**config.mk**
```make
export PLATFORM = ihp-sg13g2
export DESIGN_NAME = spi_input_conditioner
export DESIGN_NICKNAME = d
export VERILOG_FILES = /design/src/rtl/spi_input_conditioner_pkg.sv /design/src/rtl/spi_input_conditioner_cond.sv /design/src/rtl/spi_input_conditioner.sv
export SDC_FILE = /design/constraint.sdc
export NUM_CORES = 1
export LEC_CHECK = 0
export BUFFER_PORTS_ARGS = -buffer_cell sg13g2_buf_4
export CORE_UTILIZATION = 61
export CTS_BUF_LIST = sg13g2_buf_4 sg13g2_buf_8
export CTS_CLUSTER_DIAMETER = 150
export DETAILED_ROUTE_END_ITERATION = 8
export PLACE_DENSITY = 0.82
export SLEW_MARGIN = 20
export SYNTH_ARGS = -nofsm -noshare
export SYNTH_HDL_FRONTEND = slang
export SYNTH_HIERARCHICAL = 1
export SYNTH_SLANG_ARGS = --single-unit
```
**constraint.sdc**
```tcl
create_clock -name clk -period 1 [get_ports clk]
set_input_delay 0.2 -clock clk [delete_from_list [all_inputs] [get_ports clk]]
set_output_delay 0.2 -clock clk [all_outputs]
set_load 0.01 [all_outputs]
```
**src/rtl/spi_input_conditioner_pkg.sv**
```systemverilog
// ---------------------------------------------------------------------------
// spi_input_conditioner_pkg
// Shared definitions for the SPI slave pin front end:
//   - idle levels of the SCLK / CS / MOSI pins (the values that reset forces)
//   - default debounce wait time
//   - channel enumeration used to index per-channel vectors
//   - small helper to count how many channels assert a flag in one cycle
// ---------------------------------------------------------------------------
package spi_input_conditioner_pkg;

    localparam logic SPI_SCLK_IDLE = 1'b0;
    localparam logic SPI_CS_IDLE   = 1'b1;
    localparam logic SPI_MOSI_IDLE = 1'b0;

    localparam int SPI_COND_WAIT = 3;

    typedef enum logic [1:0] {
        CH_SCLK = 2'd0,
        CH_CS   = 2'd1,
        CH_MOSI = 2'd2
    } spi_chan_e;

    // Number of set bits in a 3-bit vector (0..3).
    function automatic logic [1:0] count3(input logic [2:0] v);
        return {1'b0, v[0]} + {1'b0, v[1]} + {1'b0, v[2]};
    endfunction

endpackage

```
**src/rtl/spi_input_conditioner_cond.sv**
```systemverilog
// ---------------------------------------------------------------------------
// input_conditioner
// One pin channel: 2-FF synchroniser, stable-count debounce filter and edge
// detector.
//
// Parameters
//   WAIT_TIME  cycles the synchronised level must differ from the conditioned
//              level before it is accepted (1..255)
//   CNT_W      width of the debounce counter (2**CNT_W > WAIT_TIME)
//   IDLE       level the synchroniser and conditioned output take in reset
//
// Ports
//   clk          in   system clock
//   reset        in   asynchronous active-high reset
//   noisy        in   raw asynchronous pin
//   conditioned  out  debounced level
//   posedge_p    out  registered 1-cycle pulse on accepted 0->1
//   negedge_p    out  registered 1-cycle pulse on accepted 1->0
//   reject_p     out  high while a pending change is being abandoned
//                     (synchronised level is back at the conditioned level
//                     but the counter has not yet been cleared)
// ---------------------------------------------------------------------------
module input_conditioner
    import spi_input_conditioner_pkg::*;
#(
    parameter int   WAIT_TIME = SPI_COND_WAIT,
    parameter int   CNT_W     = 8,
    parameter logic IDLE      = 1'b0
) (
    input  logic clk,
    input  logic reset,
    input  logic noisy,
    output logic conditioned,
    output logic posedge_p,
    output logic negedge_p,
    output logic reject_p
);

    localparam logic [CNT_W-1:0] CNT_LAST = CNT_W'(WAIT_TIME - 1);

    logic             r_sync0;
    logic             r_sync1;
    logic             r_cond;
    logic [CNT_W-1:0] r_cnt;
    logic             r_pos;
    logic             r_neg;

    always_ff @(posedge clk or posedge reset) begin
        if (reset) begin
            r_sync0 <= IDLE;
            r_sync1 <= IDLE;
            r_cond  <= IDLE;
            r_cnt   <= '0;
            r_pos   <= 1'b0;
            r_neg   <= 1'b0;
        end else begin
            r_sync0 <= noisy;
            r_sync1 <= r_sync0;
            r_pos   <= 1'b0;
            r_neg   <= 1'b0;
            if (r_sync1 == r_cond) begin
                r_cnt <= '0;
            end else if (r_cnt == CNT_LAST) begin
                // Level has differed for WAIT_TIME consecutive cycles: accept it.
                r_cond <= r_sync1;
                r_cnt  <= '0;
                r_pos  <= r_sync1;
                r_neg  <= ~r_sync1;
            end else begin
                r_cnt <= r_cnt + CNT_W'(1);
            end
        end
    end

    assign conditioned = r_cond;
    assign posedge_p   = r_pos;
    assign negedge_p   = r_neg;
    assign reject_p    = (r_sync1 == r_cond) && (r_cnt != '0);

endmodule

```
**src/rtl/spi_input_conditioner.sv**
```systemverilog
// ---------------------------------------------------------------------------
// spi_input_conditioner
// Front end of the SPI slave: synchronises, debounces and edge-detects the
// asynchronous SCLK, CS and MOSI pins into clean clk-domain signals.
//
// Optional feature macro: SPI_COND_GLITCH_CNT_EN
//   When defined, adds parameter GLITCH_W and output glitch_cnt, a saturating
//   count of rejected glitches across all three channels (cleared by reset).
//
// Parameters
//   WAIT_TIME  debounce wait in cycles (1..255)
//   CNT_W      per-channel debounce counter width (2**CNT_W > WAIT_TIME)
//   GLITCH_W   glitch_cnt width (only with SPI_COND_GLITCH_CNT_EN)
//
// Ports
//   clk           in   system clock
//   reset         in   asynchronous active-high reset
//   sclk_pin      in   raw serial clock pin
//   cs_pin        in   raw chip select pin (active-low)
//   mosi_pin      in   raw MOSI pin
//   sclk_posedge  out  1-cycle pulse on accepted SCLK rise
//   sclk_negedge  out  1-cycle pulse on accepted SCLK fall
//   cs_cond       out  conditioned chip select level
//   mosi_cond     out  conditioned MOSI level
//   glitch_cnt    out  rejected-glitch count (only with SPI_COND_GLITCH_CNT_EN)
// ---------------------------------------------------------------------------
module spi_input_conditioner
    import spi_input_conditioner_pkg::*;
#(
    parameter int WAIT_TIME = SPI_COND_WAIT,
    parameter int CNT_W     = 8
`ifdef SPI_COND_GLITCH_CNT_EN
    ,
    parameter int GLITCH_W  = 8
`endif
) (
    input  logic                clk,
    input  logic                reset,
    input  logic                sclk_pin,
    input  logic                cs_pin,
    input  logic                mosi_pin,
    output logic                sclk_posedge,
    output logic                sclk_negedge,
    output logic                cs_cond,
    output logic                mosi_cond
`ifdef SPI_COND_GLITCH_CNT_EN
    ,
    output logic [GLITCH_W-1:0] glitch_cnt
`endif
);

`ifdef SPI_COND_GLITCH_CNT_EN
    logic [2:0] w_reject;
`endif

    // SCLK: only the edges are consumed downstream, the level is not.
    input_conditioner #(
        .WAIT_TIME (WAIT_TIME),
        .CNT_W     (CNT_W),
        .IDLE      (SPI_SCLK_IDLE)
    ) u_sclk (
        .clk         (clk),
        .reset       (reset),
        .noisy       (sclk_pin),
        .conditioned (),
        .posedge_p   (sclk_posedge),
        .negedge_p   (sclk_negedge),
`ifdef SPI_COND_GLITCH_CNT_EN
        .reject_p    (w_reject[CH_SCLK])
`else
        .reject_p    ()
`endif
    );

    // CS and MOSI: only the levels are consumed downstream.
    input_conditioner #(
        .WAIT_TIME (WAIT_TIME),
        .CNT_W     (CNT_W),
        .IDLE      (SPI_CS_IDLE)
    ) u_cs (
        .clk         (clk),
        .reset       (reset),
        .noisy       (cs_pin),
        .conditioned (cs_cond),
        .posedge_p   (),
        .negedge_p   (),
`ifdef SPI_COND_GLITCH_CNT_EN
        .reject_p    (w_reject[CH_CS])
`else
        .reject_p    ()
`endif
    );

    input_conditioner #(
        .WAIT_TIME (WAIT_TIME),
        .CNT_W     (CNT_W),
        .IDLE      (SPI_MOSI_IDLE)
    ) u_mosi (
        .clk         (clk),
        .reset       (reset),
        .noisy       (mosi_pin),
        .conditioned (mosi_cond),
        .posedge_p   (),
        .negedge_p   (),
`ifdef SPI_COND_GLITCH_CNT_EN
        .reject_p    (w_reject[CH_MOSI])
`else
        .reject_p    ()
`endif
    );

`ifdef SPI_COND_GLITCH_CNT_EN
    // Sum is two bits wider than the counter so any overflow is visible
    // in the top bits and can be clamped to all-ones.
    logic [GLITCH_W+1:0] w_glitch_sum;
    logic [GLITCH_W-1:0] r_glitch_cnt;

    assign w_glitch_sum = {2'b00, r_glitch_cnt} + (GLITCH_W+2)'(count3(w_reject));

    always_ff @(posedge clk or posedge reset) begin
        if (reset) begin
            r_glitch_cnt <= '0;
        end else if (|w_glitch_sum[GLITCH_W+1:GLITCH_W]) begin
            r_glitch_cnt <= '1;
        end else begin
            r_glitch_cnt <= w_glitch_sum[GLITCH_W-1:0];
        end
    end

    assign glitch_cnt = r_glitch_cnt;
`endif

endmodule

```
* Yosys cells after proc, flatten, opt, wreduce, memory -nomap -nowiden *
Cells that the tools add are included.

storage, ports and cells
  register bits after elaboration = 35
  bits of input ports = 5
  output and inout bits = 4
  word-level logic and storage cells = 40

operators by class
  add/sub/neg operators = 3
  equal/unequal tests = 6
  muxes and demuxes = 10
  bitwise gates (word level) = 4
  reductions and logical operators = 3

operators with widths
  kind                   number
  $mux W8                6
  $add A8 B1 Y8 const B  3
  $eq A8 B2 Y1 const B   3
  $reduce_and A2 Y1      3
  $mux W1                4
  $not A1 Y1             4
  $eq A1 B1 Y1           3

* Longest topological paths before layout *
Gate-level depths: netlist (run 1).

  depth after elaboration = 3
  mapped depth = 4
  depth with buffers taken out = 3

* Modules after synthesis *
The synthesis (run 1) kept the hierarchy.

modules (own cells, without submodules)
  module                           times used  cells an instance  area each (sq um)  sequential area each (sq um)
  input_conditioner at u_mosi ...  2           54                 1065.1             636.9
  input_conditioner at u_cs        1           56                 1075.9             636.9

* Least setup slack after synthesis (run 1) *
No wires, ideal clock.

  kind = reg-to-reg
  from = register u_mosi.r_cnt[4]
  to = register u_mosi.r_cond (netlist: u_mosi/conditioned)
  arrival time = 0.746 ns
  path slack = 0.136 ns
  stages on the path, launching flop included = 4
  path buffers = 0
  period minus slack after synthesis = 0.864 ns
  cells stage by stage = dfrbpq_1 > or4_1 > or4_1 > mux2_1

between the ends
  longest elaborated chain between the ends = 2

RTL lines
  element                             line                              RTL
  from (decl)                         spi_input_conditioner_cond.sv:44  logic [CNT_W-1:0] r_cnt;
  from (signal assigned)              spi_input_conditioner_cond.sv:70  r_cnt <= r_cnt + CNT_W'(1);
  $eq A8 B2 Y1                        spi_input_conditioner_cond.sv:63  end else if (r_cnt == CNT_LAST) begin
  $reduce_and A2 Y1 (no source line)  -
  to (signal assigned)                spi_input_conditioner_cond.sv:65  r_cond <= r_sync1;
  to (decl)                           spi_input_conditioner_cond.sv:43  logic r_cond;

No other way between the ends.
A chain may end at the register's enable or synchronous reset.

* Worst setup path in the final report (run 1) *
  from = register u_sclk.r_cnt[4]
  to = register u_sclk.r_cond (netlist: u_sclk/conditioned)

between the ends
  longest elaborated chain between the ends = 2

RTL lines
  element                             line
  from (decl)                         spi_input_conditioner_cond.sv:44
  from (signal assigned)              spi_input_conditioner_cond.sv:70
  $eq A8 B2 Y1                        spi_input_conditioner_cond.sv:63
  $reduce_and A2 Y1 (no source line)  -
  to (signal assigned)                spi_input_conditioner_cond.sv:65
  to (decl)                           spi_input_conditioner_cond.sv:43

No other way between the ends.

==> results.yml, run 1 <==
worst_setup_path:
  crit_path_start_kind: "flop"
  worstSetupPathType: "flop to flop"
  rrSetupSlack_ps: 70
  end_kind: "flop"
  cp_max_fo: 5
  worst-endpoint-required_ps: 1100
  cp_data_arrival_time_ps: 1030
cells_and_area:
  area_delta_synth_final_pct: 9.344
  drive_above_1_share_pct: 11.63
  diodes: 0
  layoutNonFillerInstCount: 172
  final_net_count: 174
  fin_area_sq_um: 3206
  fillerInstances: 176
  regArea_sq_um: 1715
  multiInputGateArea_sq_um: 1130
logic_synthesis:
  yosysWarnings: 6
  avgSynthCellArea_sq_um: 19.55
  syn_area_sq_um: 2932
  synth_nets: 155
  synthCells: 150
global_route:
  grt_overflow: 0
  antenna_found_initial: 0
  grt_first_pass_wirelength_mm: 6.753
  first_global_vias: 1118
  grt.total_usage_pct: 5.721
  grt_max_degree: 9
clocking:
  root_buffer: "buf_4"
  cts.path.max_buffers: 2
  clkSinkCount: 35
  cts_resized: 0
  cts_tree: "done"
  numCtsBuffers: 9
  cts.clk_slew.worst_paths_ps: 40
  clock_latency_ps: 210
  cts_setup_buffers: 0
  h-tree-depth: 3
  cts_hold_buf: 0
timing:
  hold_violations: 0
  slew_violations: 0
  period_needed_ps: 933.7
  setup_ws_ps: 66.34
  max_freq_ghz: 1.071
  holdWs_ps: 73.32
  relSlewSlack_pct: 89.53
  clock_skew_ps: 2.783
  setup_viol: 0
  rsz0062_at_grt: "no"
  fin_tns_setup_ps: 0
  period_share_pct: 93.37
  drv_fanout: 0
  worst_slew_pin_slew_ps: 262.6
placement:
  numPlacedInstances: 158
  portBuffers: 8
  place_area_sq_um: 3048
  hpwl_mm: 2.926
  place_congestion: 0.4578
  place_ws_ps: 83.26
route:
  drtIter0Drc: 85
  wl_mm: 3.925
  dr_wl_metal3_mm: 1.515
  num_vias: 1115
  wire_per_inst_um: 22.82
  routedLengthmetal2_mm: 2.300
  first_pass_iters: 4
  wl_metal4_um: 110
  drc: 0
  ant_nets: 0
  routed_via_density: 6.483
floorplan:
  taps: 0
  dieArea_sq_um: 10880
  die_h_um: 104.3
  die_w_um: 104.3
  ios: 9
  core_area_sq_um: 4411
  initial_core_util_pct: 66.47
  rows: 17
power:
  worst_ir_drop_vdd_uv: 7897
  leakagePower_nw: 96.55
  p_per_area_nw_per_um2: 1097
run:
  cap_viol_max_count: 0
outcome:
  status: "finished, final reports clean"
min_path:
  min_path_type: "primary input to flop"
## worst max-delay path, stage by stage (launching register included)
cell and delay (ps):
dfrbpq_1 220, or4_1 230, or4_1 220, mux2_1 150
## registers in the layout, summed over array words and instances (netlist names)
name,flops
u_cs/r_sync1,1
u_sclk/r_cnt,8
u_mosi/conditioned,1
u_sclk/conditioned,1
u_sclk/r_sync0,1
u_cs/r_cnt,8
u_mosi/r_sync1,1
u_mosi/r_cnt,8
u_sclk/r_sync1,1
u_sclk/posedge_p,1
u_sclk/negedge_p,1
u_mosi/r_sync0,1
u_cs/r_sync0,1
u_cs/conditioned,1
## cell type report
cell class                      instances  area share, %
Clock buffer                            9          4.075
Clock inverter                          5         0.8489
Inverter                               11          1.868
Multi-Input combinational cell        101          35.26
Sequential cell                        35          53.48
Timing Repair Buffer                   11          4.471
## power by group
group	switching, W	total, W	internal [W]
Sequential	0.000152	0.00231	0.00215
Clock	0.000310	0.000654	0.000344
Combinational	0.000265	0.000559	0.000295
Total	0.000726	0.00352	0.00279
## metal layers
layer	vias up	share of wire (%)	global-route usage [%]
Metal1	595	-	-
Metal2	490	59	16.49
Metal3	30	39	7.574
Metal4	0	2.8	0
Metal5	-	0	0
## worst paths after layout
| path | from | to | depth (start not counted) |
|---|---|---|---|
| min in group asynchronous | reset | u_cs/r_cnt[4] | 2 |
| max in group asynchronous | reset | u_sclk/r_cnt[6] | 3 |
| min reg2reg | u_cs/r_sync0 | u_cs/r_sync1 | 0 |
| max reg2reg | u_sclk/r_cnt[4] | u_sclk/conditioned | 3 |
| min | sclk_pin | u_sclk/r_sync0 | 1 |
| max | u_sclk/r_cnt[4] | u_sclk/conditioned | 3 |
## through the flow
step,power [W],util [%]
after global routing,0.003677,72.69
after global placement,0.002850,69.11
final,0.003518,72.69
after CTS,0.003528,72.69
after floorplan,0.002690,-
after detailed placement,0.002880,69.11
## cells in the final DEF (no fill, tap or decap), drive strengths merged
| cell | n |
|---|---|
| and4 | 3 |
| nor3 | 3 |
| xor2 | 9 |
| dfrbpq | 35 |
| nand4 | 6 |
| buf | 20 |
| nand3b | 3 |
| mux2 | 6 |
| and2 | 9 |
| inv | 16 |
| a221oi | 9 |
| o21ai | 3 |
| nand3 | 6 |
| nor2 | 11 |
| or4 | 6 |
| nand2b | 18 |
| nor2b | 3 |
| xnor2 | 3 |
| nand2 | 3 |
Power figures use the tool's default switching activity.
==> run 2: changes to the inputs <==
Settings changed: CTS_BUF_LIST sg13g2_buf_4 sg13g2_buf_8 to sg13g2_buf_8, RECOVER_POWER from default to 100.
==> run 2 against run 1 <==
  * Sequential share of layout area shrank 1.1 points
  * Largest power group unchanged
  * Clock power is 59% higher
  * Highest routed layer unchanged
  * Sequential power barely moved
  * Global-route usage about the same
  * Via count up 0.18%
  * Critical endpoint unchanged
  * Die area is the same
  * Combinational power is 3% lower
  * Count of clock-buffer cells in the layout did not move
  * Critical path depth unchanged
  * First-iteration DRC count fell by 11%
==> results.yml, run 2 (synthesized netlist as in run 1, its figures left out) <==
timing:
  max_freq_ghz: 1.071
  rsz0062_at_grt: "no"
  period_needed_ps: 933.7
  slew_violations: 0
  relSlewSlack_pct: 89.85
  worst_slew_pin_slew_ps: 254.5
  fin_tns_setup_ps: 0
  clock_skew_ps: 1.372
  drv_fanout: 0
  setup_ws_ps: 66.33
  hold_violations: 0
  period_share_pct: 93.37
  setup_viol: 0
route:
  drtIter0Drc: 76
  num_vias: 1117
  first_pass_iters: 4
  wl_mm: 3.960
  drc: 0
  routed_via_density: 6.494
  ant_nets: 0
  wire_per_inst_um: 23.02
min_path:
  holdCritStartpoint: "u_cs/r_sync0"
  min_path_type: "flop to flop"
  min_path_cells: 0
  worst_hold_path.endpoint: "u_cs/r_sync1"
clocking:
  root_buffer: "buf_8"
  numCtsBuffers: 9
  cts_tree: "done"
  clock_latency_ps: 160
  cts_hold_buf: 0
  cts.path.max_buffers: 2
  cts_setup_buffers: 0
  clkSinkCount: 35
  h-tree-depth: 3
  cts.clk_slew.worst_paths_ps: 30
  cts_resized: 0
worst_setup_path:
  worst-endpoint-required_ps: 1040
  cp_max_fo: 5
  regToRegEndpoint: "u_sclk/conditioned"
  end_kind: "flop"
  crit_path_start_kind: "flop"
  crit_slowest_cell: "or4_1"
  worstPathCellList: "or4_1, or4_1, mux2_1"
  cpPeakStageDelay_ps: 230
  reg2reg_from: "u_sclk/r_cnt[4]"
  worstSetupPathType: "flop to flop"
  path_buf_inv: 0
  cp_data_arrival_time_ps: 980
  cp_top_family: "simple AND/OR/NAND/NOR gates"
  r2r_cells: 3
  rrSetupSlack_ps: 70
  cp_common_cell: "or4_1"
cells_and_area:
  final_net_count: 174
  area_delta_synth_final_pct: 11.70
  final_common_cell: "dfrbpq_1"
  multiInputGateArea_sq_um: 1130
  diodes: 0
  regArea_sq_um: 1715
  drive_above_1_share_pct: 5.233
  layout_common_cells: "dfrbpq_1, nand2b_1, inv_1"
  top_regs: "u_cs/r_cnt: 8 flops, u_mosi/r_cnt: 8 flops, u_sclk/r_cnt: 8 flops"
  fillerInstances: 170
power:
  pwr-share-clk_pct: 26.7
  p_per_area_nw_per_um2: 1190
  pwr-share-seq_pct: 59.3
  switching_share_pct: 20.06
  worst_ir_drop_vdd_uv: 5420
  p_int_w: 0.003115
  p_sw_w: 0.0007820
  leakagePower_nw: 94.63
  comb_power_share_pct: 14.0
placement:
  hpwl_mm: 2.926
  place_congestion: 0.4578
  place_ws_ps: 83.26
  portBuffers: 8
floorplan:
  initial_core_util_pct: 66.47
  ios: 9
  dieArea_sq_um: 10880
  rows: 17
  core_area_sq_um: 4411
  taps: 0
  die_h_um: 104.3
  die_w_um: 104.3
global_route:
  grt.total_usage_pct: 5.693
  antenna_found_initial: 0
  first_global_vias: 1123
  grt_first_pass_wirelength_mm: 6.760
  grt_max_degree: 9
  grt_overflow: 0
run:
  cap_viol_max_count: 0
outcome:
  status: "finished, final reports clean"
## run 2: cell types whose count changed in the layout (fill, tap and decap cells not counted), sizes merged
cell / previous run / this run
dlygate4sd2: 0 / 7
buf: 20 / 13
## run 2: worst max path at each step
stage                                from                 end  slack (ps)  cells past startpoint
after global routing      u_sclk/r_cnt[4]  u_sclk/conditioned          20                      3
after detailed placement  u_sclk/r_cnt[4]  u_sclk/conditioned          80                      3
after global placement    u_sclk/r_cnt[4]  u_sclk/conditioned         120                      3
final                     u_sclk/r_cnt[4]  u_sclk/conditioned          70                      3
after floorplan           u_sclk/r_cnt[4]  u_sclk/conditioned         140                      3
after CTS                 u_sclk/r_cnt[4]  u_sclk/conditioned          70                      3
## run 2: per-layer routing
metal,vias up,wire (um),track usage (%),part of all wire [%]
Metal1,595,-,-,-
Metal2,498,2336,16.23,59
Metal3,24,1549,7.674,39
Metal4,0,74,0,1.9
Metal5,-,0,0,0
## run 2: layout make-up
cell class                      count  share of cell area [%]
Sequential cell                    35                   52.35
Inverter                           11                   1.828
Timing Repair Buffer               11                   3.989
Clock inverter                      5                  0.8310
Multi-Input combinational cell    101                   34.52
Clock buffer                        9                   6.482
## run 2: stage by stage
step	total power [W]	cells	hold WS (ps)	cell area (sq um)	utilization, %
6_report	0.003897	172	191.7	3275	74.25
2_1_floorplan	0.002690	150	183.6	2932	-
3_5_place_dp	0.002880	158	186.2	3048	69.11
4_1_cts	0.003927	172	118.2	3288	74.54
3_3_place_gp	0.002850	158	186.3	3048	69.11
5_1_grt	0.004056	172	196.0	3275	74.25
## run 2: power groups by stage
stage	Clock [W]	Sequential, W	Combinational, W
5_1_grt	0.00112	0.00233	0.000608
6_report	0.00104	0.00231	0.000545
3_3_place_gp	0	0.00231	0.000536
3_5_place_dp	0	0.00232	0.000558
4_1_cts	0.00106	0.00231	0.000558
2_1_floorplan	0	0.00229	0.000402
==> run 3: changes to the inputs <==
Settings changed: SETUP_SLACK_MARGIN from default to 0.4.
==> run 3 against run 2 <==
  * Clock skew up 2.1 ps
  * Final area increased by 18%
  * Count of clock-buffer cells in the layout unchanged
  * Highest routed layer is now Metal5
==> results.yml, run 3 (synthesized netlist as in run 1, its figures left out) <==
global_route:
  grt.total_usage_pct: 7.012
  antenna_found_initial: 0
  first_global_vias: 1304
  grt_max_degree: 9
  grt_first_pass_wirelength_mm: 8.294
  grt_overflow: 0
timing:
  worst_slew_pin_slew_ps: 235.6
  setup_ws_ps: 84.60
  drv_fanout: 0
  hold_violations: 0
  max_freq_ghz: 1.092
  fin_tns_setup_ps: 0
  period_share_pct: 91.54
  period_needed_ps: 915.4
  relSlewSlack_pct: 90.60
  clock_skew_ps: 3.437
  rsz0062_at_grt: "yes"
  setup_viol: 0
  slew_violations: 0
route:
  first_pass_iters: 4
  dr_wl_metal3_mm: 2.379
  routedLengthmetal2_mm: 3.813
  wl_mm: 6.913
  ant_nets: 0
  routed_via_density: 6.814
  drc: 0
  wire_per_inst_um: 30.59
  wl_metal4_um: 690
  drtIter0Drc: 155
  num_vias: 1540
worst_setup_path:
  worst-endpoint-required_ps: 1050
  crit_path_start_kind: "flop"
  regToRegEndpoint: "u_mosi/conditioned"
  crit_start: "u_mosi/r_cnt[1]"
  rrSetupSlack_ps: 80
  crit_end: "u_mosi/conditioned"
  cpPeakStageDelay_ps: 230
  reg2reg_from: "u_mosi/r_cnt[1]"
  cp_data_arrival_time_ps: 960
  worstSetupPathType: "flop to flop"
  cp_max_fo: 3
  r2r_cells: 4
  crit_slowest_cell: "or4_1"
  worstPathCellList: "buf_1, nand2b_1, or4_1, mux2_1"
  end_kind: "flop"
floorplan:
  die_w_um: 104.3
  taps: 0
  dieArea_sq_um: 10880
  initial_core_util_pct: 66.47
  core_area_sq_um: 4411
  die_h_um: 104.3
  ios: 9
  rows: 17
clocking:
  cts_tree: "done"
  clkSinkCount: 35
  clock_latency_ps: 170
  root_buffer: "buf_8"
  numCtsBuffers: 9
  h-tree-depth: 3
  cts.path.max_buffers: 2
  cts_hold_buf: 0
  cts.clk_slew.worst_paths_ps: 30
power:
  power_w: 0.004530
  leakagePower_nw: 70.28
  worst_ir_drop_vdd_uv: 11550
  p_per_area_nw_per_um2: 1169
cells_and_area:
  final_common_cell: "buf_1"
  layout_common_cells: "buf_1, dfrbpq_1, inv_1, dfrbpq_2, nand2b_1"
  final_net_count: 226
  diodes: 0
  drive_above_1_share_pct: 25.66
  top_regs: "u_cs/r_cnt: 8 flops, u_mosi/r_cnt: 8 flops, u_sclk/r_cnt: 8 flops"
  area_delta_synth_final_pct: 32.18
outcome:
  status: "finished, final reports clean"
min_path:
  min_path_cells: 0
  min_path_type: "flop to flop"
run:
  cap_viol_max_count: 0
placement:
  place_congestion: 0.4586
  place_ws_ps: 146.5
  hpwl_mm: 3.014
  portBuffers: 8
## run 3: worst max-delay path: cells and delay by family, from the launching register on
family	cells	cell delay (ps)
AND/OR/NAND/NOR	2	340
flip-flops	1	200
multiplexers	1	150
buffers and inverters	1	110
## run 3: final cells by class
cell class / instances / area (sq um)
Fill cell: 125 / 535.2
Timing Repair Buffer: 63 / 635.0
Sequential cell: 35 / 1745
Multi-Input combinational cell: 101 / 1183
Inverter: 11 / 61.69
Clock inverter: 7 / 38.10
Clock buffer: 9 / 212.3
## run 3: repair_timing
item,in CTS,in global routing
endpoints found under the setup margin,33,33
pin swaps,24,21
gates resized for setup,28,24
setup buffers,32,20
## run 3: report_power, final
part / switching (W) / internal (W) / total (W)
logic: 0.000517 / 0.000598 / 0.00112
registers: 0.000141 / 0.00218 / 0.00232
clock network: 0.000412 / 0.000681 / 0.00109
total: 0.00107 / 0.00346 / 0.00453
## run 3: worst min-delay path by stage
| stage | start | to | slack [ps] |
|---|---|---|---|
| finish | u_sclk/r_sync0 | u_sclk/r_sync1 | 200 |
| global route | u_sclk/r_sync0 | u_sclk/r_sync1 | 200 |
| CTS | sclk_pin | u_sclk/r_sync0 | 120 |
| detailed placement | u_cs/r_sync0 | u_cs/r_sync1 | 190 |
| global placement | u_cs/r_sync0 | u_cs/r_sync1 | 180 |
| floorplan | u_cs/r_sync0 | u_cs/r_sync1 | 180 |
## run 3: stage by stage
step	cell area (sq um)	std cells	hold slack, ps	utilization [%]
2_1_floorplan	2970	150	183.6	-
3_3_place_gp	3106	158	184.6	70.42
3_5_place_dp	3106	158	187.2	70.42
4_1_cts	3720	206	118.1	84.33
5_1_grt	3876	226	201.8	87.87
6_report	3876	226	196.8	87.87
## run 3: layer usage
layer / vias to the layer above / global-route usage (%) / part of all wire (%)
Metal1: 698 / - / -
Metal2: 734 / 19.95 / 55
Metal3: 103 / 9.316 / 34
Metal4: 5 / 0.2241 / 10
Metal5: - / 0 / 0.42
